<file path="config.mk">
export PLATFORM = asap7
export DESIGN_NAME = rrstream_demux
export DESIGN_NICKNAME = d
export VERILOG_FILES = /design/src/rtl/rrstream_pkg.sv /design/src/rtl/rrstream_demux_fifo.sv /design/src/rtl/rrstream_demux.sv
export SDC_FILE = /design/constraint.sdc
export NUM_CORES = 1
export LEC_CHECK = 0
export BUFFER_PORTS_ARGS = -buffer_cell BUFx2_ASAP7_75t_R
export CAP_MARGIN = 20
export CORE_MARGIN = 1
export CORE_UTILIZATION = 35
export CORNER = TC
export DETAILED_ROUTE_END_ITERATION = 8
export GPL_ROUTABILITY_DRIVEN = 0
export SETUP_SLACK_MARGIN = 20.0
export SYNTH_ARGS = -nofsm -noshare
export SYNTH_HDL_FRONTEND = slang
export SYNTH_SLANG_ARGS = --single-unit
</file>
<file path="constraint.sdc">
# times in ps, capacitances in fF
create_clock -name clk -period 400 [get_ports clk]
set_clock_uncertainty 10 [all_clocks]
set_input_delay 20 -clock clk [delete_from_list [all_inputs] [get_ports clk]]
set_output_delay 20 -clock clk [all_outputs]
set_load 1 [all_outputs]
</file>
<file path="src/rtl/rrstream_pkg.sv">
// Shared definitions for the rrstream family (demux and arbiter):
// destination-tag width helper and the payload typedefs for the default
// configuration.
package rrstream_pkg;

    localparam int DEF_QUEUE_COUNT = 3;
    localparam int DEF_DATA_WIDTH  = 8;

    // Width of the dst tag; never narrower than one bit.
    function automatic int dst_width(input int queue_count);
        return (queue_count > 1) ? $clog2(queue_count) : 1;
    endfunction

    localparam int DEF_DST_WIDTH = dst_width(DEF_QUEUE_COUNT);

    // Tagged input beat: destination index plus data.
    typedef struct packed {
        logic [DEF_DST_WIDTH-1:0]  dst;
        logic [DEF_DATA_WIDTH-1:0] p;
    } rr_in_payload_t;

    // Output beat: data only, tag stripped.
    typedef struct packed {
        logic [DEF_DATA_WIDTH-1:0] p;
    } rr_out_payload_t;

endpackage

</file>
<file path="src/rtl/rrstream_demux_fifo.sv">
// Two-entry FIFO used as the per-destination output buffer. Full means
// no push this cycle, even if a pop happens in the same cycle.
module rrstream_demux_fifo
    import rrstream_pkg::*;
#(
    parameter int DATA_WIDTH = 8
) (
    input  logic                  clk,
    input  logic                  rst_n,
    input  logic                  i_push,
    input  logic [DATA_WIDTH-1:0] i_data,
    input  logic                  i_pop,
    output logic [DATA_WIDTH-1:0] o_data,
    output logic                  o_full,
    output logic                  o_empty
);

    logic [DATA_WIDTH-1:0] r_mem [2];
    logic                  r_wr_ptr;
    logic                  r_rd_ptr;
    logic [1:0]            r_count;
    logic                  w_do_push;
    logic                  w_do_pop;

    assign o_full    = (r_count == 2'd2);
    assign o_empty   = (r_count == 2'd0);
    assign w_do_push = i_push && !o_full;
    assign w_do_pop  = i_pop && !o_empty;
    assign o_data    = r_mem[r_rd_ptr];

    // Storage write; validity is tracked by r_count, so no reset needed here.
    always_ff @(posedge clk) begin
        if (w_do_push) begin
            r_mem[r_wr_ptr] <= i_data;
        end
    end

    // Pointer and occupancy update; reset empties the FIFO immediately.
    always_ff @(posedge clk or negedge rst_n) begin
        if (!rst_n) begin
            r_wr_ptr <= 1'b0;
            r_rd_ptr <= 1'b0;
            r_count  <= 2'd0;
        end else begin
            if (w_do_push) begin
                r_wr_ptr <= ~r_wr_ptr;
            end
            if (w_do_pop) begin
                r_rd_ptr <= ~r_rd_ptr;
            end
            case ({w_do_push, w_do_pop})
                2'b10:   r_count <= r_count + 2'd1;
                2'b01:   r_count <= r_count - 2'd1;
                default: r_count <= r_count;
            endcase
        end
    end

endmodule

</file>
<file path="src/rtl/rrstream_demux.sv">
// Tagged-stream demultiplexer: routes each input beat to the output
// selected by its dst tag through a 2-entry FIFO per output. Beats with an
// out-of-range dst are accepted, discarded and counted (saturating).
module rrstream_demux
    import rrstream_pkg::*;
#(
    parameter  int QUEUE_COUNT = 3,
    parameter  int DATA_WIDTH  = 8,
    parameter  int DROP_WIDTH  = 16,
    localparam int DST_W       = dst_width(QUEUE_COUNT)
) (
    input  logic                                  clk,
    input  logic                                  rst_n,
    input  logic                                  i_in_valid,
    output logic                                  o_in_ready,
    input  logic [DST_W-1:0]                      i_in_dst,
    input  logic [DATA_WIDTH-1:0]                 i_in_p,
    output logic [QUEUE_COUNT-1:0]                o_out_valid,
    input  logic [QUEUE_COUNT-1:0]                i_out_ready,
    output logic [QUEUE_COUNT-1:0][DATA_WIDTH-1:0] o_out_p,
    output logic [DROP_WIDTH-1:0]                 o_drop_count
);

    logic [QUEUE_COUNT-1:0] w_full;
    logic [QUEUE_COUNT-1:0] w_empty;
    logic [QUEUE_COUNT-1:0] w_push;
    logic [QUEUE_COUNT-1:0] w_pop;
    logic                   w_dst_legal;
    logic                   w_sel_full;
    logic                   w_accept;
    logic [DROP_WIDTH-1:0]  r_drop_count;

    // One extra bit so QUEUE_COUNT itself is representable when it is a power of two.
    assign w_dst_legal = ({1'b0, i_in_dst} < (DST_W+1)'(QUEUE_COUNT));

    // Full flag of the addressed FIFO; illegal tags select nothing.
    always_comb begin
        w_sel_full = 1'b0;
        for (int i = 0; i < QUEUE_COUNT; i++) begin
            if (i_in_dst == DST_W'(i)) begin
                w_sel_full = w_full[i];
            end
        end
    end

    // Ready depends only on dst and occupancy; held low while in reset.
    assign o_in_ready = rst_n && (!w_dst_legal || !w_sel_full);
    assign w_accept   = i_in_valid && o_in_ready;

    generate
        for (genvar gi = 0; gi < QUEUE_COUNT; gi++) begin : g_out
            assign w_push[gi]      = w_accept && w_dst_legal && (i_in_dst == DST_W'(gi));
            assign w_pop[gi]       = i_out_ready[gi] && !w_empty[gi];
            assign o_out_valid[gi] = !w_empty[gi];

            rrstream_demux_fifo #(
                .DATA_WIDTH (DATA_WIDTH)
            ) u_fifo (
                .clk     (clk),
                .rst_n   (rst_n),
                .i_push  (w_push[gi]),
                .i_data  (i_in_p),
                .i_pop   (w_pop[gi]),
                .o_data  (o_out_p[gi]),
                .o_full  (w_full[gi]),
                .o_empty (w_empty[gi])
            );
        end
    endgenerate

    // Saturating count of beats discarded for an out-of-range dst.
    always_ff @(posedge clk or negedge rst_n) begin
        if (!rst_n) begin
            r_drop_count <= '0;
        end else if (w_accept && !w_dst_legal && (r_drop_count != '1)) begin
            r_drop_count <= r_drop_count + 1'b1;
        end
    end

    assign o_drop_count = r_drop_count;

endmodule

</file>
<file path="asap7_excerpts/config.mk">
# Excerpt of asap7/config.mk
# The design's config.mk overrides what is set with ?=.
export DONT_USE_CELLS          = *x1p*_ASAP7* *xp*_ASAP7*
export DONT_USE_CELLS          += SDF* ICG*
export IO_PLACER_H             ?= M4
export IO_PLACER_V             ?= M5
export MIN_ROUTING_LAYER       ?= M2
export MIN_CLK_ROUTING_LAYER   ?= M4
export MAX_ROUTING_LAYER       ?= M7
</file>
<file path="asap7_excerpts/tech.lef">
# Excerpt of asap7/lef/asap7_tech_1x_201209.lef
LAYER M1
  TYPE ROUTING ;
  DIRECTION VERTICAL ;
  PITCH 0.036 ;
  WIDTH 0.018 ;
END M1
LAYER M2
  TYPE ROUTING ;
  DIRECTION HORIZONTAL ;
  WIDTH 0.018 ;
  PITCH 0.045 0.036 ;
END M2
LAYER M3
  TYPE ROUTING ;
  DIRECTION VERTICAL ;
  PITCH 0.036 ;
  WIDTH 0.018 ;
END M3
LAYER M4
  TYPE ROUTING ;
  DIRECTION HORIZONTAL ;
  PITCH 0.048 ;
  WIDTH 0.024 ;
END M4
LAYER M5
  TYPE ROUTING ;
  DIRECTION VERTICAL ;
  PITCH 0.048 ;
  WIDTH 0.024 ;
END M5
LAYER M6
  TYPE ROUTING ;
  DIRECTION HORIZONTAL ;
  PITCH 0.064 ;
  WIDTH 0.032 ;
END M6
LAYER M7
  TYPE ROUTING ;
  DIRECTION VERTICAL ;
  PITCH 0.064 ;
  WIDTH 0.032 ;
  TYPE ROUTING ;
  DIRECTION VERTICAL ;
END M7
# Excerpt of asap7/lef/asap7sc7p5t_28_R_1x_220121a.lef
SITE asap7sc7p5t
  CLASS CORE ;
  SIZE 0.054 BY 0.270 ;
END asap7sc7p5t
</file>
<file path="asap7_excerpts/setRC.tcl">
# Excerpt of asap7/setRC.tcl
# Resistance in kohm and capacitance in fF, per um of wire. Final timing uses extracted values instead.
set_layer_rc -layer M2 -resistance 4.62311E-02 -capacitance 1.84542E-01
set_layer_rc -layer M3 -resistance 3.63251E-02 -capacitance 1.53955E-01
set_layer_rc -layer M4 -resistance 2.03083E-02 -capacitance 1.89434E-01
set_layer_rc -layer M5 -resistance 1.93005E-02 -capacitance 1.71593E-01
set_layer_rc -layer M6 -resistance 1.18619E-02 -capacitance 1.76146E-01
set_layer_rc -layer M7 -resistance 1.25311E-02 -capacitance 1.47030E-01
set_wire_rc -signal -resistance 3.23151E-02 -capacitance 1.73323E-01
set_wire_rc -clock -resistance 5.13971E-02 -capacitance 1.44549E-01
</file>
<file path="asap7_excerpts/cells.lib">
/* An excerpt, not the whole library; the values are those that the flow read. It holds, for a
   selection of cell families, the type with the most instances after synthesis of run 1. Some cells
   of the worst setup path after layout of run 1 are included. Delay tables are given for some arcs
   of that path. Further tables are examples, with their first few index points only. Units and
   nominal conditions, the same in each file, are given once. Everything else is left out. */
/* asap7/lib/NLDM/asap7sc7p5t_INVBUF_RVT_TT_nldm_220122.lib.gz */
library (asap7sc7p5t_INVBUF_RVT_TT_nldm_211120) {
  delay_model : table_lookup;
  capacitive_load_unit (1,ff);
  leakage_power_unit : "1pW";
  time_unit : "1ps";
  voltage_unit : "1V";
  nom_temperature : 25;
  nom_voltage : 0.7;
  operating_conditions (PVT_0P7V_25C) {
    process : 1;
    temperature : 25;
    voltage : 0.7;
  }
  cell (INVx1_ASAP7_75t_R) {
    area : 0.04374;
    leakage_power () {
      value : 51.1588;
    }
    pin (Y) {
      direction : output;
      function : "!A";
      max_capacitance : 46.08;
    }
    pin (A) {
      direction : input;
      capacitance : 0.619928;
    }
  }
}
/* asap7/lib/NLDM/asap7sc7p5t_OA_RVT_TT_nldm_211120.lib.gz */
library (asap7sc7p5t_OA_RVT_TT_nldm_211120) {
  lu_table_template (delay_template_7x7_x1) {
    variable_1 : input_net_transition;
    variable_2 : total_output_net_capacitance;
  }
  cell (OA21x2_ASAP7_75t_R) {
    area : 0.10206;
    leakage_power () {
      value : 177.822;
    }
    pin (Y) {
      direction : output;
      function : "(A1 * B) + (A2 * B)";
      max_capacitance : 92.16;
    }
    pin (A1) {
      direction : input;
      capacitance : 0.554684;
    }
    pin (A2) {
      direction : input;
      capacitance : 0.584891;
    }
    pin (B) {
      direction : input;
      capacitance : 0.572654;
    }
  }
  cell (OAI21x1_ASAP7_75t_R) {
    area : 0.11664;
    pin (Y) {
      direction : output;
      function : "(!A1 * !A2) + (!B)";
      max_capacitance : 46.08;
      timing () {
        related_pin : "A2";
        timing_sense : negative_unate;
        timing_type : combinational;
        cell_rise (delay_template_7x7_x1) {
          index_1 ("5, 10, 20, 40, 80, 160, 320");
          index_2 ("0.72, 1.44, 2.88, 5.76, 11.52, 23.04, 46.08");
          values ( \
            "10.3322, 13.1683, 18.7966, 29.9517, 52.2451, 96.7766, 185.788", \
            "11.6909, 14.5349, 20.1832, 31.3675, 53.6559, 98.1501, 187.188", \
            "14.1583, 17.2087, 22.8561, 34.0502, 56.3046, 100.952, 189.98", \
            "17.7709, 21.4119, 27.9083, 39.3948, 61.8334, 106.403, 195.057", \
            "22.9054, 27.3503, 35.5232, 49.1045, 72.5953, 117.166, 206.036", \
            "29.9966, 36.0839, 46.4939, 63.1631, 91.4179, 138.746, 228.205", \
            "40.5997, 48.6266, 61.9226, 83.4973, 119.041, 175.968, 270.975" \
          );
        }
      }
    }
    pin (A1) {
      direction : input;
      capacitance : 1.1124;
    }
    pin (A2) {
      direction : input;
      capacitance : 0.952497;
    }
    pin (B) {
      direction : input;
      capacitance : 1.25069;
    }
  }
}
/* asap7/lib/NLDM/asap7sc7p5t_SEQ_RVT_TT_nldm_220123.lib */
library (asap7sc7p5t_SEQ_RVT_TT_nldm_220123) {
  lu_table_template (delay_template_7x7) {
    variable_1 : input_net_transition;
    variable_2 : total_output_net_capacitance;
  }
  power_lut_template (passive_power_template_7x1) {
    variable_1 : input_transition_time;
  }
  cell (DFFASRHQNx1_ASAP7_75t_R) {
    area : 0.37908;
    pin (QN) {
      direction : output;
      function : "IQN";
      max_capacitance : 46.08;
      timing () {
        related_pin : "CLK";
        timing_sense : non_unate;
        timing_type : rising_edge;
        cell_fall (delay_template_7x7) {
          index_1 ("5, 10, 20, 40, 80, 160, 320");
          index_2 ("0.72, 1.44, 2.88, 5.76, 11.52, 23.04, 46.08");
          values ( \
            "52.3163, 58.133, 67.2161, 80.6453, 102.26, 141.037, 216.121", \
            "54.0278, 59.8579, 68.9454, 82.3745, 103.994, 142.767, 217.848", \
            "57.3852, 63.2169, 72.3062, 85.7377, 107.359, 146.133, 221.215", \
            "63.0432, 68.8819, 77.9739, 91.4094, 113.046, 151.79, 226.828", \
            "71.2421, 77.1001, 86.1947, 99.6339, 121.274, 160.028, 235.072", \
            "82.509, 88.3227, 97.4044, 110.844, 132.466, 171.227, 246.26", \
            "97.6352, 103.419, 112.47, 125.896, 147.549, 186.348, 261.403" \
          );
        }
      }
    }
    pin (CLK) {
      direction : input;
      capacitance : 0.462899;
    }
    pin (D) {
      direction : input;
      capacitance : 0.561679;
    }
    pin (RESETN) {
      direction : input;
      capacitance : 0.73979;
    }
    pin (SETN) {
      direction : input;
      capacitance : 1.07945;
    }
    ff (IQN,IQNN) {
      clear : "!SETN";
      clocked_on : "CLK";
      next_state : "!D";
      preset : "!RESETN";
    }
  }
  cell (DFFHQNx1_ASAP7_75t_R) {
    area : 0.2916;
    leakage_power () {
      value : 229.737;
    }
    pin (QN) {
      direction : output;
      function : "IQN";
      max_capacitance : 46.08;
    }
    pin (CLK) {
      direction : input;
      capacitance : 0.474736;
      internal_power () {
        when : "(!D * !QN)";
        fall_power (passive_power_template_7x1) {
          index_1 ("5, 10");
          values ( \
            "0.573837, 0.570405" \
          );
        }
      }
    }
    pin (D) {
      direction : input;
      capacitance : 0.558822;
    }
    ff (IQN,IQNN) {
      clocked_on : "CLK";
      next_state : "!D";
    }
  }
}
/* asap7/lib/NLDM/asap7sc7p5t_SIMPLE_RVT_TT_nldm_211120.lib.gz */
library (asap7sc7p5t_SIMPLE_RVT_TT_nldm_211120) {
  lu_table_template (delay_template_7x7_x1) {
    variable_1 : input_net_transition;
    variable_2 : total_output_net_capacitance;
  }
  power_lut_template (power_template_7x7_x1) {
    variable_1 : input_transition_time;
    variable_2 : total_output_net_capacitance;
  }
  cell (NAND2x1_ASAP7_75t_R) {
    area : 0.08748;
    leakage_power () {
      value : 91.2355;
    }
    pin (Y) {
      direction : output;
      function : "(!A) + (!B)";
      max_capacitance : 46.08;
      internal_power () {
        related_pin : "B";
        rise_power (power_template_7x7_x1) {
          index_1 ("5, 10");
          index_2 ("0.72, 1.44");
          values ( \
            "0.193895, 0.201608", \
            "0.186267, 0.19231" \
          );
        }
      }
    }
    pin (A) {
      direction : input;
      capacitance : 0.990183;
    }
    pin (B) {
      direction : input;
      capacitance : 0.990331;
    }
  }
  cell (NOR2x1_ASAP7_75t_R) {
    area : 0.08748;
    leakage_power () {
      value : 82.0628;
    }
    pin (Y) {
      direction : output;
      function : "(!A * !B)";
      max_capacitance : 46.08;
    }
    pin (A) {
      direction : input;
      capacitance : 1.00136;
    }
    pin (B) {
      direction : input;
      capacitance : 1.01718;
    }
  }
  cell (OR5x1_ASAP7_75t_R) {
    area : 0.11664;
    pin (Y) {
      direction : output;
      function : "(A) + (B) + (C) + (D) + (E)";
      max_capacitance : 46.08;
      timing () {
        related_pin : "E";
        timing_sense : positive_unate;
        timing_type : combinational;
        cell_fall (delay_template_7x7_x1) {
          index_1 ("5, 10, 20, 40, 80, 160, 320");
          index_2 ("0.72, 1.44, 2.88, 5.76, 11.52, 23.04, 46.08");
          values ( \
            "45.4282, 49.9858, 57.2298, 69.0952, 89.6148, 127.793, 202.651", \
            "46.5301, 51.051, 58.3369, 70.1981, 90.7104, 128.885, 203.747", \
            "48.4148, 52.9409, 60.2208, 72.0801, 92.6114, 130.787, 205.631", \
            "51.6454, 56.1852, 63.4548, 75.3126, 95.836, 134.026, 208.878", \
            "56.4926, 61.1164, 68.4875, 80.4544, 101.062, 139.182, 214.048", \
            "62.7173, 67.5539, 75.1443, 87.3886, 108.389, 146.953, 221.826", \
            "71.0968, 76.2651, 84.3625, 97.1768, 118.579, 157.382, 232.573" \
          );
        }
      }
    }
    pin (A) {
      direction : input;
      capacitance : 0.516661;
    }
    pin (B) {
      direction : input;
      capacitance : 0.469667;
    }
    pin (C) {
      direction : input;
      capacitance : 0.468006;
    }
    pin (D) {
      direction : input;
      capacitance : 0.468636;
    }
    pin (E) {
      direction : input;
      capacitance : 0.505944;
    }
  }
}
</file>
==> Word-level counts from Yosys, hierarchy flattened <==
Memory sizes are Yosys's and may differ from the RTL's.
Cells that the tools add are included.
{ "classes": {"order_cmp": 1, "muxes": 12, "reduce_logical": 33, "add_sub_neg": 7, "n_eq_ne": 12, "bitwise_logic": 6} }
{ "op_table": {"columns": ["op", "count"], "rows": [
  ["logical AND 1 bit", 17],
  ["adder 16 x 1 -> 16 bit (second input constant)", 1],
  ["inequality test 16 bit (second input constant)", 1],
  ["== test 2 bit (second input constant)", 7],
  ["case mux 2 bit (2 select lines)", 3],
  ["two-way mux 1 bit", 9],
  ["== test 2 x 1 -> 1 bit (second input constant)", 4],
  ["logical NOT 1 bit", 8],
  ["logical NOT 2 bit", 4],
  ["adder 2 x 1 -> 2 bit (second input constant)", 3],
  ["NOT 1 bit", 6],
  ["nonzero test 2 bit", 3],
  ["subtractor 2 x 1 -> 2 bit (second input constant)", 3],
  ["less-than comparator 2 bit (second input constant)", 1],
  ["logical OR 1 bit", 1]
]} }
{ "word_totals": {"ram_bits": 48, "out_inout_bits": 44, "memories": 3, "reg_bits": 28} }
{ "mem_list": {"columns": ["name", "words", "width", "rd", "rd_clocked_by_memory_dff", "wr", "line_no", "source"], "rows": [
  ["g_out[0].u_fifo.r_mem", 2, 8, 1, 0, 1, "rrstream_demux_fifo.sv:18", "logic [DATA_WIDTH-1:0] r_mem [2];"],
  ["g_out[1].u_fifo.r_mem", 2, 8, 1, 0, 1, "rrstream_demux_fifo.sv:18", null],
  ["g_out[2].u_fifo.r_mem", 2, 8, 1, 0, 1, "rrstream_demux_fifo.sv:18", null]
]} }

==> Depth between registers and ports, before layout <==
Gate-level depths: netlist of run 1.
{ "logic_depth": {"depth_word": 13, "depth_mapped": 8, "mapped_depth_nobuf": 5} }

==> By module <==
From an unflattened synthesis of run 1, not the netlist that was laid out.
{ "unflattened": {"cells_unflattened": 403, "area_unflattened_um2": 54.617} }
{ "by_module_without_submodules": {"columns": ["module", "area_each_um2", "cells_per_inst", "instances", "seq_area_each_um2"], "rows": [
  ["rrstream_demux_fifo (g_out[0].u_fifo ...)", 13.720, 102, 2, 6.182],
  ["rrstream_demux_fifo (g_out[2].u_fifo)", 13.836, 103, 1, 6.182],
  ["rrstream_demux", 13.341, 96, 1, 6.065]
]} }

==> Worst setup path before layout of run 1 <==
Ideal clock, no wire load.
{ "synth_path": {"path_kind": "register to register", "from": "reg r_drop_count[2], in the netlist o_drop_count[2]", "to": "reg r_drop_count[10], in the netlist o_drop_count[10]", "path_slack_ps": 82.6, "arrival_ps": 281.9, "path_stages_with_launch": 7, "setup_time_ps": 25.5, "path_cell_list": "DFFASRHQNx1 -> OR5x1 -> OR5x1 -> OAI21x1 -> BUFx6f -> OR4x1 -> XNOR2x1"} }
{ "synth_via": {"elab_chain_len": 2, "word_cells_on_any_way": 3, "cone_classes": "add/sub (1); eq/ne (1); reduce/logical (1)"} }
{ "synth_lines": {"columns": ["item", "line_no", "source"], "rows": [
  ["start: declaration", "rrstream_demux.sv:31", "logic [DROP_WIDTH-1:0] r_drop_count;"],
  ["start signal: assignment", "rrstream_demux.sv:76", "r_drop_count <= r_drop_count + 1'b1;"],
  ["parallel branches: the longest is 2 deep, another holds adder 16 x 1 -> 16 bit", null, null]
]} }
Parallel ways; which one is timed is not known.
A chain may end at the register's enable or synchronous reset.

==> Worst setup path in the final report of run 1 <==
{ "layout_path": {"from": "reg r_drop_count[1], in the netlist o_drop_count[1]", "to": "reg r_drop_count[4], in the netlist o_drop_count[4]"} }
The elaborated chain is that of the path after synthesis.

==> Cells and area after synthesis of run 1, for the excerpt's cell types <==
{ "synth_cell_usage": {"columns": ["lib_cell", "count", "total_area_um2"], "rows": [
  ["INVx1", 55, 2.406],
  ["DFFHQNx1", 48, 13.997],
  ["NAND2x1", 47, 4.112],
  ["NOR2x1", 36, 3.149],
  ["OA21x2", 35, 3.572],
  ["DFFASRHQNx1", 28, 10.614],
  ["OAI21x1", 12, 1.400],
  ["OR5x1", 4, 0.467],
  ["types not in the excerpt (18)", 129, 13.020],
  ["total", 394, 52.736]
]} }

==> Worst setup path after layout of run 1, arc by arc <==
Extracted parasitics: loads include the wires, and delays are computed at the effective capacitance, not at the whole load.
{ "layout_launch": {"path_kind": "register to register", "launch_clk_at_ps": 63.9} }
{ "layout_path_arcs": {"columns": ["lib_cell", "arc", "edge_in_out", "wire_delay_in_ps", "input_transition_ps", "fanout", "output_load_fF", "arc_delay_ps"], "rows": [
  ["DFFASRHQNx1", "CLK->QN", "rise->fall", 0.0, 27.4, 6, 4.60, 82.0],
  ["OR5x1", "B->Y", "fall->fall", 0.6, 52.5, 4, 3.09, 62.9],
  ["OR5x1", "E->Y", "fall->fall", 0.3, 34.1, 2, 1.76, 56.8],
  ["OAI21x1", "A2->Y", "fall->rise", 0.1, 24.2, 14, 11.46, 56.6],
  ["OR5x1", "E->Y", "rise->rise", 1.6, 109.6, 1, 0.98, 45.1],
  ["XNOR2x2", "B->Y", "rise->rise", 0.1, 15.4, 1, 0.60, 23.5]
]} }
{ "layout_capture": {"arrival_ps": 393.4, "t_required_ps": 436.6, "path_slack_ps": 43.2} }

==> flow_summary.toml, run 1 <==
[global_routing]
grt.total_usage = 0.0573
grt_overflow_total = 0
grt_max_degree = 29
first_global_vias = 3248
grt_pass1_wl_mm = 1.54

[clock_tree]
cts_buffers = 9
cts_tree = "done"
cts.path.max_buffers = 2
cts.clk_slew.worst_paths_ps = 27
clock-root-buffer = "BUFx4"
cts_max_level = 3
post-cts-setup-buffer-count = 0
clk_latency_ps = 64
cts_sinks = 76

[sta]
finalHoldViolCount = 0
fin_crit_ps = 357
fin_crit_sh = 0.892
tightest_slew_ps = 157
finalSetupTns_ps = 0
setup_viol = 0
maxSlewHeadroom = 0.509
setup_ws_ps = 43.2
whs_ps = 3.01
rsz0062_at_grt = "no"
slew_viol_final = 0
fmax_ghz = 2.80

[floorplan]
pin_count = 60
die_area_um2 = 204
std_cell_rows = 45
start_util = 0.356
coreArea_um2 = 148
dieHeight_um = 14.3
fp.dieW_um = 14.3

[cells_and_area]
stdcell_area_um2 = 63.4
final_core_util = 0.428
layout_common_cells = "85 x BUFx2, 55 x INVx1, 48 x DFFHQNx1"
antenna_cells = 0
area_growth_pct = 20.3
mostFrequentLayoutCell = "BUFx2"
fin_nets = 516
drive_above_1_share = 0.339
fin_cells = 595

[routing]
wl_per_cell_um = 1.56
drt_wl_total_um = 931
vias = 3471
first_iter_violations = 80
viasPerCell = 5.83
firstDrtPassIters = 3
route.detailed.drc = 0
postRouteAntennaNets = 0

[power]
intPower_uw = 673
swShare = 0.321
power_density_nw_per_um2 = 15600
power_leakage_nw = 48.3
finalPower_uw = 991
ir_drop_v = 0.00352
power_frac_comb = 0.358
pwr-share-seq = 0.477
p_clk_frac = 0.165
power_switching_uw = 318

[worst_setup_path]
crit_path_start_kind = "flop"
critical_path_class = "flop to flop"
end_kind = "flop"
arrival_ps = 393
required_ps = 437
crit_fanout = 14

[synth]
synth_comb_area_leader = "simple AND/OR/NAND/NOR gates"
seq_area_frac_synth = 0.467
synthAdderAreaFrac = 0
synth_simple_gate_area_share = 0.235
syn_inst = 394
synth_warnings = 1
synth_area_um2 = 52.7
synth.distinct_cells = 26
synth_compound_area_frac = 0.171
ys_ff_latch = 76
synth.avg_cell_area_um2 = 0.134
synth_xor_area_frac = 0.0534

[place]
post-place-cells = 553
post-place-ws_ps = 45.4
dpl.hpwl_um = 665
port_buffers = 59
placed_area_um2 = 59.6

[outcome]
outcome = "completed"

[run]
max-cap-violations = 0

[worst_hold_path]
worstHoldPathType = "input port to flop"
[registers in the layout, indices dropped and copies added (netlist names)]
register,cells
o_drop_count,16
g_out.u_fifo.r_mem,48
g_out.u_fifo.r_wr_ptr,3
g_out.u_fifo.r_rd_ptr,3
g_out.u_fifo.r_count,6
[path summary, 6_finish.rpt]
path / start / to / slack (ps) / cells past startpoint
worst max-delay path: o_drop_count[1]$_DFFE_PN0P_ / o_drop_count[4]$_DFFE_PN0P_ / 43 / 5
worst min-delay path: i_out_ready[0] / g_out[0].u_fifo.r_count[0]$_DFFE_PN0P_ / 3 / 4
worst max register to register: o_drop_count[1]$_DFFE_PN0P_ / o_drop_count[4]$_DFFE_PN0P_ / 43 / 5
worst min register to register: g_out[0].u_fifo.r_mem[0][0]$_DFFE_PP_ / g_out[0].u_fifo.r_mem[0][0]$_DFFE_PP_ / 43 / 1
max in group asynchronous: rst_n / g_out[0].u_fifo.r_wr_ptr$_DFFE_PN0P_ / 343 / 4
min in group asynchronous: rst_n / o_drop_count[2]$_DFFE_PN0P_ / 5 / 4
[area by class of cell]
type	count	area, um^2
sequential	76	24.6
multi-input combinational	243	24.2
clock inverter	5	0.496
timing repair buffer	87	6.37
tap	90	2.62
tie	28	1.22
fill	754	84.9
inverter	55	2.41
clock buffer	11	1.47
[cells in the mapped netlist]
master	instances	area, um^2
AO32x1	1	0.117
AND4x1	3	0.306
OAI21x1	12	1.40
OR4x1	11	1.12
AOI211x1	1	0.175
DFFASRHQNx1	28	10.6
NAND2x1	47	4.11
OA211x2	2	0.233
AO221x1	3	0.437
BUFx6f	1	0.146
AND3x1	10	0.875
OR2x2	5	0.437
NOR2x1	36	3.15
XNOR2x1	6	1.05
DFFHQNx1	48	14.0
OR3x1	5	0.437
OR3x2	2	0.204
BUFx2	18	1.31
AND2x2	13	1.14
TIEHIx1	1	0.0437
INVx1	55	2.41
XNOR2x2	11	1.76
OR5x1	4	0.467
NOR3x1	1	0.160
OA21x2	35	3.57
AO21x1	35	3.06
[kinds of logic after synthesis]
family,count (synthesis)
xor gates and xnor gates,17
AOI/OAI and AO/OA,89
and+or+nand+nor,137
other,1
DFF,76
buffers and inverters,74
[worst max-delay path: stages (launching register included)]
cell and delay (ps):
DFFASRHQNx1 82, OR5x1 63, OR5x1 57, OAI21x1 57, OR5x1 45, XNOR2x2 23
[per-layer routing]
metal  part of all wire  wire length [um]  global-route usage  up-vias
M7                    0                 0                   0        -
M6                    0                 0                   0        0
M5                0.021                20              0.0143        0
M4                0.079                74              0.0260       23
M3                 0.46               430               0.109      149
M2                 0.43               404               0.131     1857
M1                    -                 -                   -     1442
[power by group through the flow]
stage	sequential (mW)	combinational, mW	clock [mW]
after detailed placement	0.483	0.354	0
final	0.473	0.355	0.164
after CTS	0.474	0.360	0.168
after floorplan	0.447	0.295	0
after global routing	0.481	0.379	0.174
after global placement	0.481	0.352	0
[what timing repair did]
item / in CTS / in global routing
hold buffers: 26 / 0
gates resized for setup: 0 / 0
hold endpoints to repair: 84 / 0
No activity file was read; power rests on OpenSTA's default activity.
==> run 2, diff against run 1 <==
Settings changed: GPL_TIMING_DRIVEN from default to 0.
==> flow_summary.toml, run 2 (synthesized netlist as in run 1, its figures left out) <==
[worst_setup_path]
critPathSlowestCell = "DFFASRHQNx1"
arrival_ps = 376
reg2reg_depth = 6
critical_path_class = "flop to flop"
path_buf_inv = 1
critPathTopFamily = "simple AND/OR/NAND/NOR gates"
path_depth = 6
crit_chain = "OR5x1 > OR5x1 > OAI21x1 > BUFx6f > OR4x1 > XNOR2x1"
crit_fanout = 10
required_ps = 436
end_kind = "flop"
crit_top_cell = "OR5x1"
crit_path_start_kind = "flop"
max_stage_delay_ps = 82

[sta]
fin_crit_ps = 340
slew_viol_final = 0
finalSetupTns_ps = 0
setup_ws_ps = 59.8
maxSlewHeadroom = 0.617
rsz0062_at_grt = "no"
finalHoldViolCount = 0
setup_viol = 0
fin_crit_sh = 0.850
tightest_slew_ps = 123
fmax_ghz = 2.94

[worst_hold_path]
worstHoldPathType = "input port to asynchronous set/reset pin"

[global_routing]
grt_pass1_wl_mm = 1.58
grt_max_degree = 29
first_global_vias = 3495
grt.total_usage = 0.0593
grt_overflow_total = 0

[routing]
wl_per_cell_um = 1.57
m3_length_um = 465
route.detailed.drc = 0
wl_m4_um = 82
viasPerCell = 5.89
postRouteAntennaNets = 0
first_iter_violations = 84
drt_wl_total_um = 960
firstDrtPassIters = 3
wl_m2_um = 394
vias = 3602

[cells_and_area]
mostFrequentLayoutCell = "BUFx2"
multi_input_area_um2 = 24.2
area_growth_pct = 22.9
largest_reg_flops = 48
top_register = "g_out.u_fifo.r_mem"
ff_latch_area_um2 = 24.6
n_fill_cell = 809
drive_above_1_share = 0.360
layout_common_cells = "103 x BUFx2, 55 x INVx1, 48 x DFFHQNx1"
fin_nets = 533
antenna_cells = 0
fin_cells = 612

[power]
ir_drop_v = 0.00357
power_density_nw_per_um2 = 15600
power_leakage_nw = 50.4
finalPower_mw = 1.01

[clock_tree]
cts.path.max_buffers = 2
cts_sinks = 76
clock-root-buffer = "BUFx4"
cts.clk_slew.worst_paths_ps = 24
cts_tree = "done"
cts_resized = 0
clk_latency_ps = 64
cts_max_level = 3
cts_buffers = 9

[floorplan]
start_util = 0.356
pin_count = 60
dieHeight_um = 14.3
fp.dieW_um = 14.3
coreArea_um2 = 148
die_area_um2 = 204
std_cell_rows = 45

[place]
post-place-ws_ps = 59.2
port_buffers = 59
post-place-cells = 570
dpl.hpwl_um = 717

[run]
max-cap-violations = 0

[outcome]
outcome = "completed"
-- run 2: cell count changes in the layout (fill, tap and decap cells not counted), sizes merged --
cell,delta
INV,-2
BUF,+19
-- run 2: area by class of cell --
cell class	instances	area share
clock inverter	3	0.00427
clock buffer	13	0.0277
timing repair buffer	85	0.0956
inverter	55	0.0371
tie	28	0.0189
buffer	19	0.0225
sequential	76	0.380
tap	90	0.0405
multi-input combinational	243	0.374
-- run 2: what timing repair did --
item                      4_1_cts  5_1_grt
hold endpoints to repair       85        1
setup buffers                   0        0
hold buffers                   25        1
-- run 2: power by group --
group | leakage (nW) | internal (mW) | switching, mW
Combinational | 32.1 | 0.233 | 0.162
Sequential | 15.7 | 0.370 | 0.0746
Clock | 2.70 | 0.0888 | 0.0819
-- run 2: stage by stage --
step / util / instance area (um^2) / hold WS (ps)
floorplan: - / 53.9 / -11.2
global placement: 0.410 / 60.8 / 38.0
detailed placement: 0.410 / 60.8 / 38.8
CTS: 0.437 / 64.7 / 0.506
global route: 0.437 / 64.8 / 0.610
finish: 0.437 / 64.8 / 1.74
-- run 2: path summary, 6_finish.rpt --
path | start | slack [ps] | end
min reg2reg | g_out[0].u_fifo.r_mem[0][7]$_DFFE_PP_ | 43 | g_out[0].u_fifo.r_mem[0][7]$_DFFE_PP_
min | rst_n | 2 | o_drop_count[3]$_DFFE_PN0P_
max | o_drop_count[1]$_DFFE_PN0P_ | 60 | o_drop_count[10]$_DFFE_PN0P_
min in group clk | i_out_ready[0] | 2 | g_out[0].u_fifo.r_count[0]$_DFFE_PN0P_
max reg2reg | o_drop_count[1]$_DFFE_PN0P_ | 60 | o_drop_count[10]$_DFFE_PN0P_
max in group asynchronous | rst_n | 344 | g_out[0].u_fifo.r_count[1]$_DFFE_PN0P_
-- run 2: worst register-to-register path: stages (launching register included) --
cell and delay, ps:
DFFASRHQNx1 82, OR5x1 65, OR5x1 58, OAI21x1 30, BUFx6f 31, OR4x1 24, XNOR2x1 22
-- run 2: metal layers --
metal	global-route usage	up-vias	share of wire
M7	0	-	0
M6	0	0	0
M5	0.0134	0	0.019
M4	0.0310	22	0.085
M3	0.116	141	0.48
M2	0.130	1963	0.41
M1	-	1476	-
==> run 3, diff against run 2 <==
Settings changed: CORE_ASPECT_RATIO from default to 0.7.
==> flow_summary.toml, run 3 (synthesized netlist as in run 1, its figures left out) <==
[sta]
fin_crit_sh = 0.846
rsz0062_at_grt = "no"
slew_viol_final = 0
finalHoldViolCount = 0
setup_viol = 0
fmax_ghz = 2.96
fin_crit_ps = 338
tightest_slew_ps = 136
finalSetupTns_ps = 0
maxSlewHeadroom = 0.574

[global_routing]
first_global_vias = 3454
grt_max_degree = 29
grt_overflow_total = 0
grt.total_usage = 0.0608
grt_pass1_wl_mm = 1.61

[clock_tree]
cts_max_level = 3
cts_sinks = 76
cts_buffers = 9
clock-root-buffer = "BUFx4"
cts.clk_slew.worst_paths_ps = 24
cts_tree = "done"
cts_resized = 0
cts.path.max_buffers = 2
clk_latency_ps = 63

[floorplan]
coreArea_um2 = 146
dieHeight_um = 12.3
pin_count = 60
std_cell_rows = 37
start_util = 0.361
die_area_um2 = 205
fp.dieW_um = 16.7

[outcome]
outcome = "completed"

[worst_setup_path]
end_kind = "flop"
crit_path_start_kind = "flop"
required_ps = 435
crit_fanout = 10
critical_path_class = "flop to flop"
arrival_ps = 374
reg2reg_setup_slack_ps = 62

[run]
max-cap-violations = 0

[place]
port_buffers = 59
dpl.hpwl_um = 707

[cells_and_area]
area_growth_pct = 21.0
fin_nets = 532
final_core_util = 0.436
antenna_cells = 0
layout_common_cells = "102 x BUFx2, 55 x INVx1, 48 x DFFHQNx1"
drive_above_1_share = 0.359
largest_reg_flops = 48
top_register = "g_out.u_fifo.r_mem"
mostFrequentLayoutCell = "BUFx2"

[routing]
firstDrtPassIters = 2
vias = 3587
route.detailed.drc = 0
drt_wl_total_um = 986
postRouteAntennaNets = 0
wl_per_cell_um = 1.66
viasPerCell = 6.03
first_iter_violations = 50

[power]
ir_drop_v = 0.00383
power_density_nw_per_um2 = 15400
power_leakage_nw = 49.5

[worst_hold_path]
worstHoldPathType = "input port to asynchronous set/reset pin"
==> run 3: changes by cell type in the layout (fill, tap and decap cells not counted) <==
cell	previous run	this run
BUFx2	103	102
INVx6	0	1
BUFx24	1	0
INVx5	2	1
BUFx10	1	0
INVx3	1	3
==> run 3: layout make-up <==
class,instances,area [um^2]
inverters,55,2.41
repair buffers,84,6.12
fillers,752,82.4
tie cells,28,1.22
well taps,74,2.16
clock inverters,5,0.437
plain buffers,19,1.46
multi-input cells,243,24.2
flip-flops and latches,76,24.6
clock buffers,11,1.15
==> run 3: worst max-delay path, stage by stage, from the launching register on <==
cell         delay, ps
DFFASRHQNx1         81
OR5x1               65
OR5x1               57
OAI21x1             30
BUFx6f              31
OR3x1               22
XNOR2x1             22
==> run 3: worst paths after layout <==
check,startpoint,end,cells after the start
worst max-delay path,o_drop_count[1]$_DFFE_PN0P_,o_drop_count[9]$_DFFE_PN0P_,6
worst min-delay path,rst_n,o_drop_count[0]$_DFFE_PN0P_,3
worst max register to register,o_drop_count[1]$_DFFE_PN0P_,o_drop_count[9]$_DFFE_PN0P_,6
worst min register to register,g_out[0].u_fifo.r_mem[0][7]$_DFFE_PP_,g_out[0].u_fifo.r_mem[0][7]$_DFFE_PP_,1
max in group asynchronous,rst_n,g_out[0].u_fifo.r_count[0]$_DFFE_PN0P_,3
min in group clk,i_out_ready[0],g_out[0].u_fifo.r_count[1]$_DFFE_PN0P_,4
==> run 3: through the flow <==
stage | worst slack (ps) | hold slack (ps) | power [mW] | instance area (um^2) | instances
after global placement | 60.8 | 37.6 | 0.845 | 60.4 | 554
final | 61.8 | 0.932 | 0.980 | 63.8 | 595
after global routing | 51.1 | 0.773 | 1.02 | 63.8 | 595
after CTS | 60.4 | 0.733 | 0.989 | 63.8 | 595
after floorplan | 82.6 | -11.2 | 0.742 | 53.9 | 421
after detailed placement | 58.8 | 39.0 | 0.849 | 60.4 | 554
==> run 3: repair_timing <==
action | 4_1_cts | 5_1_grt
hold endpoints to repair | 85 | 0
setup buffers | 0 | 0
hold buffers | 25 | 0
==> run 3: per-layer routing <==
layer	wire, um	vias up	share of wire	GRT usage
M1	-	1474	-	-
M2	445	1919	0.45	0.146
M3	428	147	0.43	0.109
M4	68	47	0.069	0.0215
M5	43	0	0.044	0.0238
M6	0	0	0	0
M7	0	-	0	0
==> run 3: power breakdown <==
| group | switching [mW] | total (mW) | leakage (nW) | internal [mW] |
|---|---|---|---|---|
| Clock | 0.0832 | 0.139 | 1.86 | 0.0560 |
| Sequential | 0.0748 | 0.445 | 15.7 | 0.370 |
| Combinational | 0.163 | 0.396 | 32.0 | 0.233 |
| Total | 0.321 | 0.980 | 49.5 | 0.659 |
